File: config.mk
export PLATFORM = asap7
export DESIGN_NAME = uart_transmitter
export DESIGN_NICKNAME = d
export VERILOG_FILES = /design/src/rtl/uart_transmitter.sv
export SDC_FILE = /design/constraint.sdc
export NUM_CORES = 1
export LEC_CHECK = 0
export BUFFER_PORTS_ARGS = -buffer_cell BUFx2_ASAP7_75t_R
export CAP_MARGIN = 30
export CORE_MARGIN = 1
export CORE_UTILIZATION = 30
export CORNER = TC
export DETAILED_ROUTE_END_ITERATION = 8
export PLACE_DENSITY = 0.57
export SYNTH_ARGS = -nofsm -noshare
export SYNTH_HDL_FRONTEND = slang
export SYNTH_SLANG_ARGS = --single-unit
File: constraint.sdc
# times in ps, capacitances in fF
create_clock -name clk -period 419 [get_ports clk]
set_clock_uncertainty 15 [all_clocks]
set_input_delay 41.9 -clock clk [delete_from_list [all_inputs] [get_ports clk]]
set_output_delay 41.9 -clock clk [all_outputs]
set_load 2 [all_outputs]
File: src/rtl/uart_transmitter.sv
// UART transmitter: 11-bit frames (start, 8 data LSB-first, odd parity, stop), valid/ready input.
// Define UART_TX_FIFO_EN to place a FIFO_DEPTH-entry FIFO between the handshake and the FSM.
module uart_transmitter #(
    parameter int CLKS_PER_BIT = 4,
    parameter int FIFO_DEPTH   = 4
) (
    input  logic       clk,
    input  logic       rst,
    input  logic [7:0] data_in,
    input  logic       data_valid,
    output logic       tx_ready,
    output logic       tx,
    output logic       busy
);

    localparam int CW = (CLKS_PER_BIT > 1) ? $clog2(CLKS_PER_BIT) : 1;

    typedef enum logic [2:0] {IDLE, START, DATA, PARITY, STOP} state_t;

    state_t        state, state_next;
    logic [CW-1:0] baud_cnt;
    logic [2:0]    bit_idx;
    logic [7:0]    shift_reg;
    logic          parity_bit;
    logic          tx_next;
    logic          bit_done;
    logic          start_frame;
    logic [7:0]    load_byte;

    if (CLKS_PER_BIT < 2 || FIFO_DEPTH < 1) begin : g_param_check
        $error("uart_transmitter: CLKS_PER_BIT must be >= 2 and FIFO_DEPTH >= 1");
    end

    assign bit_done = (baud_cnt == CW'(CLKS_PER_BIT - 1));
    assign busy     = (state != IDLE);

`ifdef UART_TX_FIFO_EN
    localparam int AW = (FIFO_DEPTH > 1) ? $clog2(FIFO_DEPTH) : 1;

    logic [7:0]    fifo_mem [FIFO_DEPTH];
    logic [AW-1:0] wr_ptr, rd_ptr;
    logic [AW:0]   count;
    logic          push, pop, full, empty;

    assign full        = (count == (AW+1)'(FIFO_DEPTH));
    assign empty       = (count == '0);
    assign tx_ready    = !full;
    assign push        = data_valid && !full;
    assign pop         = (state == IDLE) && !empty;
    assign start_frame = pop;
    assign load_byte   = fifo_mem[rd_ptr];

    always_ff @(posedge clk) begin
        if (push) begin
            fifo_mem[wr_ptr] <= data_in;
        end
    end

    always_ff @(posedge clk) begin
        if (rst) begin
            wr_ptr <= '0;
            rd_ptr <= '0;
            count  <= '0;
        end else begin
            if (push) begin
                wr_ptr <= (wr_ptr == AW'(FIFO_DEPTH - 1)) ? '0 : wr_ptr + 1'b1;
            end
            if (pop) begin
                rd_ptr <= (rd_ptr == AW'(FIFO_DEPTH - 1)) ? '0 : rd_ptr + 1'b1;
            end
            case ({push, pop})
                2'b10:   count <= count + 1'b1;
                2'b01:   count <= count - 1'b1;
                default: count <= count;
            endcase
        end
    end
`else
    assign tx_ready    = (state == IDLE);
    assign start_frame = data_valid && (state == IDLE);
    assign load_byte   = data_in;
`endif

    // tx is registered from the current state, so the line trails the FSM by one cycle.
    always_ff @(posedge clk) begin
        if (rst) begin
            state      <= IDLE;
            baud_cnt   <= '0;
            bit_idx    <= '0;
            shift_reg  <= '0;
            parity_bit <= 1'b0;
            tx         <= 1'b1;
        end else begin
            state <= state_next;
            tx    <= tx_next;
            if (state == IDLE) begin
                baud_cnt <= '0;
                bit_idx  <= '0;
                if (start_frame) begin
                    shift_reg  <= load_byte;
                    parity_bit <= ~^load_byte;
                end
            end else begin
                baud_cnt <= bit_done ? '0 : baud_cnt + 1'b1;
                if (state == DATA && bit_done) begin
                    shift_reg <= shift_reg >> 1;
                    bit_idx   <= bit_idx + 1'b1;
                end
            end
        end
    end

    always_comb begin
        state_next = state;
        tx_next    = 1'b1;
        case (state)
            IDLE: begin
                if (start_frame) state_next = START;
            end
            START: begin
                tx_next = 1'b0;
                if (bit_done) state_next = DATA;
            end
            DATA: begin
                tx_next = shift_reg[0];
                if (bit_done && bit_idx == 3'd7) state_next = PARITY;
            end
            PARITY: begin
                tx_next = parity_bit;
                if (bit_done) state_next = STOP;
            end
            STOP: begin
                if (bit_done) state_next = IDLE;
            end
            default: state_next = IDLE;
        endcase
    end

endmodule

# Word-level counts from Yosys, hierarchy flattened
# Cells that the tools add are included.
dict set report op_classes {
  add_sub_neg 2
  eq_ne 11
  muxes 10
  n_reduce_logical 12
}
# operator count
set op_table {}
lappend op_table {{two-way mux 8 bit} 3}
lappend op_table {{two-way mux 3 bit} 5}
lappend op_table {{case mux 3 bit (5 select lines)} 1}
lappend op_table {{XNOR reduction 8 bit} 1}
lappend op_table {{== test 3 x 2 -> 1 bit (second input constant)} 2}
lappend op_table {{== test 3 bit (second input constant)} 2}
lappend op_table {{inequality test 2 bit (second input constant)} 3}
lappend op_table {{AND reduction 5 bit} 1}
lappend op_table {{inequality test 2 x 1 -> 1 bit (second input constant)} 2}
lappend op_table {{AND reduction 2 bit} 2}
lappend op_table {{adder 3 x 1 -> 3 bit (second input constant)} 1}
lappend op_table {{== test 3 x 1 -> 1 bit (second input constant)} 1}
lappend op_table {{logical AND 1 bit} 3}
lappend op_table {{zero test 3 bit} 1}
lappend op_table {{case mux 1 bit (3 select lines)} 1}
lappend op_table {{nonzero test 3 bit} 1}
lappend op_table {{OR reduction 3 bit} 1}
lappend op_table {{adder 2 x 1 -> 2 bit (second input constant)} 1}
lappend op_table {{== test 2 bit (second input constant)} 1}
lappend op_table {{nonzero test 2 bit} 1}
lappend op_table {{OR reduction 2 bit} 1}
dict set report totals {
  ff_bits 18
  in_bits 11
  output_inout_bits 3
  wordCells 41
}

# Logic depth before layout (Yosys ltp)
# Gate-level depths: netlist of the first run.
dict set report depth {
  word_depth 4
  depth_mapped 7
  depth_no_buf 4
}

# Worst setup path after synthesis of the first run
# No wires, ideal clock.
dict set report synth_timing {
  kind {reg2reg}
  from {register state[1]}
  to {register shift_reg[1]}
  setup_ps 20.2
  arrival_time_ps 214.1
  t_required_ps 383.8
  path_slack_ps 169.7
  path_stages_with_launch 7
  synth_period_minus_slack_ps 249.3
  cell_sequence {DFFHQNx1 OR3x1 AO21x1 BUFx6f BUFx12f NAND2x1 OA211x2}
}
dict set report synth_between {
  elab_chain_len 4
  elab_cells_between_ends 8
}
# item line
set synth_lines {}
lappend synth_lines {{start, declared} 20} ;# state_t state, state_next;
lappend synth_lines {{start signal, assigned} 94} ;# state <= state_next;
lappend synth_lines {{== test 3 x 2 -> 1 bit or zero test 3 bit (tied branches)} {105, 80, 96}}
lappend synth_lines {{logical AND 1 bit, on equally long branches} {105, 80}}
lappend synth_lines {{nonzero test 2 bit (no line) or inequality test 2 x 1 -> 1 bit (tied branches)} -}
lappend synth_lines {{AND reduction 2 bit (no line)} -}
lappend synth_lines {{end signal, assigned} 100} ;# shift_reg <= load_byte;
lappend synth_lines {{end signal, assigned} 106} ;# shift_reg <= shift_reg >> 1;
lappend synth_lines {{end, declared} 23} ;# logic [7:0] shift_reg;
# Parallel ways exist; a longest one is shown, timed or not.
# A chain may end at the register's enable or synchronous reset.

# Worst setup path in the final report of the first run
dict set report layout_timing {
  from {register state[0]}
  to {output port tx_ready}
}
dict set report layout_between {
  elab_chain_len 1
}
# item line
set layout_lines {}
lappend layout_lines {{zero test 3 bit} 79} ;# assign tx_ready = (state == IDLE);
lappend layout_lines {{end, declared} 11} ;# output logic tx_ready,
# Every way passes these cells.

==> metrics.txt, run 1 <==
num rows=25; PD cells=~7000 mW/mm^2; Root Buffer=BUFx2; die height=about 9 um; CTS HTree Levels=1; area grow syn2layout=12.75%; Largest register FFs=8; number of synthesis warnings=1; vias per cell=approximately 5.6; Clk Latency, worst-skew pair=approximately 46 ps; Antenna diodes=0; FF/Latch Area=5.249 sq um; worst setup path category=reg -> out; Slew Limit Fails=0; Req. time, crit path=362 ps; via count=~960; CTS Hold Bufs=1; drt pass-1 iters=3; design area=roughly 17 sq um; number of global-route vias before repair=about 930; Total GRT Usage=3.904%; Routed Wire Length=~230 um; sequential share of the synthesized area=about 36%; worst-margin pin slew=roughly 150 ps; Fin Hold WS=roughly 12 ps; Worst path slowest cell=AND3x1; relative slew slack=52.07%; Crit path buffers/inverters=1; Max-cap violations=0; status=finished, final reports clean; placed cell areas=between 15 and 20 sq um; layout cell share with drive strength beyond 1=about two fifths; commonest non-fill, non-tap cell in the layout=DFFHQNx1; CP endpoint kind=output port; Crit Path Max Fanout=18; top_reg_cell synth=DFFHQNx1; Die Wd=8.985 um; Static Leak=around 13 nW; global-route wire length before repair=between 300 and 400 um; Final nets=approximately 130; clock sinks=18; # resized after CTS=0; Worst Hold Class=in -> reg; fillers=226; period utilization=approximately four fifths; largest net degree at the start of global routing=19; I/O Pins=14; FF+latch count, synth=18; Max Clock Freq=2981 MHz; average wire per cell in the routed design=about 1.4 um; Final Hold Fails=0; synthesized area=approximately 15 sq um; PortBufs=13; Placer Congestion=between 0.4 and 0.5; Final Total Pwr=~0.12 mW; Final ANT Viol Nets=0; Avg Cell Area, Syn=0.1331 sq um; multi-input logic area=around 8 sq um; Post-Syn Nets=between 100 and 150; Distinct cells, synth=25; Iter 0 DRT Violations=24; Worst path top cell family by delay=simple AND/OR/NAND/NOR gates; min Tclk post-route=335.5 ps; Clk pin slew, worst setup/hold paths=just over 30 ps; Layout Utilization=roughly 35%; Setup TNS=0 ps; count of final setup violators=0; Startpoint Class=flip-flop; die area=slightly above 80 sq um; worst-path cell chain=AND3x1, BUFx2; Syn Inst Count=110; delay of the slowest cell on the worst path=approximately 98 ps; RSZ-0062 raised after global routing=no; most frequent cells in the layout=18 x DFFHQNx1, 17 x BUFx2, 12 x NAND2x1, 11 x AO21x1, 8 x XNOR2x2; CTS tree=built; remaining global-route overflow=0; TritonCTS Buffers=3; number of post-CTS setup repair buffers=0; maximum vdd drop=about 1.2 mV; Starting Density=a little under a third; core area=46.66 sq um; Async S/R FF share, synth=0%; # DRC=0; HPWL Detailed=173.8 um; clk buf depth=2; Worst Path Arrival=279 ps
## worst paths after layout
path         depth (start not counted)                        end  slack [ps]                    start
min                                  3      state[2]$_SDFFE_PP0P_          12                      rst
max reg2reg                          4  shift_reg[6]$_SDFFE_PP0P_         125    state[0]$_SDFFE_PP0P_
max                                  2                   tx_ready          84    state[0]$_SDFFE_PP0P_
min reg2reg                          2    bit_idx[1]$_SDFFE_PP0P_          53  bit_idx[1]$_SDFFE_PP0P_
## layout make-up
class                           instances  area share (%)
Clock buffer                            4           2.032
Inverter                                8           2.208
Multi-Input combinational cell         77           48.94
Sequential cell                        18           31.80
Tap cell                               50           8.834
Timing Repair Buffer                   14           6.184
## cell families (layout without fill, tap and decap cells)
| group | count (synthesis) | after routing | share of synthesized area [%] |
|---|---|---|---|
| flops | 18 | 18 | 35.86 |
| compound gates | 25 | 25 | 17.93 |
| buf+inv | 15 | 26 | 8.964 |
| simple gates | 42 | 42 | 26.29 |
| xor+xnor | 10 | 10 | 10.96 |
## metrics by stage
step	std cells	setup WS, ps
6_report	171	83.51
5_1_grt	171	68.81
4_1_cts	171	82.47
3_5_place_dp	166	124.5
3_3_place_gp	166	129.8
2_1_floorplan	110	169.7
## per-layer routing
layer  wire [um]  track usage (%)  part of all wire [%]
M2           101            8.229                    44
M3           104            7.504                    45
M4            17            2.099                   7.4
M5             6            1.154                   2.6
M6             0                0                     0
M7             0                0                     0
## power by group
group / switching [mW] / total [mW] / internal, mW / leakage [nW]
Clock: 0.0161 / 0.0278 / 0.0117 / 0.341
Sequential: 0.00367 / 0.0596 / 0.0559 / 4.01
Combinational: 0.0134 / 0.0291 / 0.0157 / 8.47
Total: 0.0332 / 0.116 / 0.0833 / 12.8
## cell usage after synthesis, types with 2 or more instances
master	number	area, sq um
AO21x1	11	0.9623
NAND2x1	12	1.050
OA21x2	2	0.2041
AND2x2	5	0.4374
XNOR2x2	8	1.283
NOR2x1	7	0.6124
AOI21x1	3	0.3499
BUFx6f	3	0.4374
DFFHQNx1	18	5.249
AND3x1	5	0.4374
INVx1	7	0.3062
OA211x2	7	0.8165
OR4x1	2	0.2041
XOR2x2	2	0.3208
OR3x1	7	0.6124
BUFx3	2	0.1750
## worst reg2reg max path: cells and delay by family (launching register included)
family	cells	stage delay [ps]
AOI/OAI and AO/OA	2	41
DFF	1	85
and+or+nand+nor	2	142
Power figures use the tool's default switching activity.
==> inputs of run 2 (changes only) <==
Settings changed: PLACE_DENSITY 0.57 to 0.58.
Clock period 419 ps to 280 ps, I/O delays scaled along.
==> metrics.txt, run 2 (synthesis gave the netlist of run 1 again) <==
Flop pwr share=49.2% (-1.9 points); most frequent cells in the layout=18 x DFFHQNx1, 18 x BUFx2, 12 x NAND2x1, 11 x AO21x1, 9 x BUFx3; I/O Pins=14 (unchanged); Die Wd=8.985 um (unchanged); Sw Share=28.39% (-0.085 points); core area=46.66 sq um (unchanged); remaining global-route overflow=0 (unchanged); Max-cap violations=0 (unchanged); Crit Path Max Fanout=8 (-10); # resized after CTS=0 (unchanged); Root Buffer=BUFx2; Hold Path Cell Cnt=3 (unchanged); Static Leak=14.44 nW (+13%); number of global-route vias before repair=927 (-0.22%); Min-Delay Endpoint=parity_bit$_SDFFE_PP0P_; Final Hold Fails=0 (unchanged); Routed Wire Length=238 um (+3.0%); R2R Setup Slk=24 ps (-101 ps); PortBufs=13 (unchanged); Setup TNS=0 ps (unchanged); num rows=25 (unchanged); largest net degree at the start of global routing=16 (-3); Worst Path Arrival=222 ps (-57 ps); layout cell share with drive strength beyond 1=42.75% (+4.7 points); hold path startpoint=data_valid; Fin Hold WS=4.379 ps (-7.971 ps); Final nets=143 (+7.5%); period utilization=between 90 and 100%; global-route wire length before repair=410 um (+3.5%); worst r2r path cells=5 (+1); CTS tree=built; average wire per cell in the routed design=1.315 um (-2.7%); Worst path top cell family by delay=buffers and inverters; Crit path buffers/inverters=3 (+2); # DRC=0 (unchanged); TritonCTS Buffers=3 (unchanged); CTS HTree Levels=1 (unchanged); Net Sw Power=0.05048 mW (+52%); vias per cell=5.497 (-1.9%); Int Pwr=0.1273 mW (+53%); Placer Congestion=0.4908 (+1.2%); worst setup path category=reg -> out; maximum vdd drop=1.983 mV (+60%); fillers=233 (+3.1%); Comb power frac=27.3% (+2.3 points); Starting Density=31.37% (unchanged); via count=995 (+3.9%); worst-path cell chain=AND3x1, BUFx3, INVx2, BUFx2; Worst Hold Class=in -> reg; Startpoint Class=flip-flop; r2r startpoint=state[1]$_SDFFE_PP0P_; Max Clock Freq=around 3800 MHz; area grow syn2layout=18.63%; CP endpoint kind=output port; Final ANT Viol Nets=0 (unchanged); Clk pin slew, worst setup/hold paths=32 ps (+2 ps); Layout Utilization=37.22% (+1.8 points); Slew Limit Fails=0 (unchanged); Worst path slowest cell=DFFHQNx1; Largest register FFs=8 (unchanged); Iter 0 DRT Violations=13 (-46%); clock sinks=18 (unchanged); relative slew slack=82.65% (+31 points); placed cell areas=16.71 sq um (+3.8%); min Tclk post-route=around 270 ps; Antenna diodes=0 (unchanged); RSZ-0062 raised after global routing=no; die area=80.73 sq um (unchanged); Req. time, crit path=237 ps (-125 ps); count of final setup violators=0 (unchanged); Clock Power Share=23.5% (-0.4 points); HPWL Detailed=181 um (+4.1%); Clk Latency, worst-skew pair=45 ps (about the same); die height=8.985 um (unchanged); worst-margin pin slew=55.51 ps (-97.88 ps); clk buf depth=2 (unchanged); Total GRT Usage=4.108% (+0.20 points); delay of the slowest cell on the worst path=61 ps (-37 ps); PD cells=10240 mW/mm^2 (+45%); status=finished, final reports clean; drt pass-1 iters=2 (-1); design area=17.36 sq um (+5.2%); R2R Path End=bit_idx[2]$_SDFFE_PP0P_
[run 2: how the worst max path moves through the flow]
stage / from / end / slack (ps) / cells past startpoint
5_1_grt: state[1]$_SDFFE_PP0P_ / busy / 3 / 4
4_1_cts: state[0]$_SDFFE_PP0P_ / busy / 12 / 4
2_1_floorplan: state[1]$_SDFFE_PP0P_ / shift_reg[1]$_SDFFE_PP0P_ / 31 / 6
3_5_place_dp: state[2]$_SDFFE_PP0P_ / bit_idx[2]$_SDFFE_PP0P_ / 36 / 5
6_report: state[1]$_SDFFE_PP0P_ / busy / 15 / 4
3_3_place_gp: baud_cnt[1]$_SDFF_PP0_ / bit_idx[2]$_SDFFE_PP0P_ / 37 / 4
[run 2: power by group through the flow]
stage | sequential [mW] | clock [mW] | combinational, mW
3_5_place_dp | 0.0908 | 0 | 0.0481
4_1_cts | 0.0875 | 0.0429 | 0.0489
3_3_place_gp | 0.0910 | 0 | 0.0479
2_1_floorplan | 0.0906 | 0 | 0.0438
5_1_grt | 0.0878 | 0.0454 | 0.0511
6_report | 0.0875 | 0.0417 | 0.0486
[run 2: cell type report]
class	count	area [sq um]	share of cell area [%]
repair buffers	24	1.881	10.83
flip-flops and latches	18	5.249	30.23
inverters	8	0.3645	2.099
multi-input cells	77	8.077	46.52
clock buffers	4	0.3353	1.931
well taps	50	1.458	8.396
[run 2: worst min-delay path: stages]
cell      delay (ps)
BUFx2             20
AOI211x1          17
AO21x1            18
[run 2: per-layer routing]
layer  routed length, um  part of all wire, %  track usage, %
M7                     0                    0               0
M3                   108                   45           7.424
M6                     0                    0               0
M5                     6                  2.5           1.813
M2                   104                   44           9.320
M4                    18                  7.6           1.522
[run 2: metrics by stage]
stage	setup slack, ps	cells	power [mW]
floorplan	30.74	110	0.1344
global placement	36.78	173	0.1388
detailed placement	35.54	173	0.1389
CTS	12.25	181	0.1794
global route	2.905	181	0.1843
finish	14.92	181	0.1778
[run 2: repair_timing]
item / 4_1_cts / 5_1_grt
hold buffers: 2 / 0
endpoints found under the setup margin: 1 / 0
hold endpoints to repair: 3 / 0
setup buffers: 2 / 0
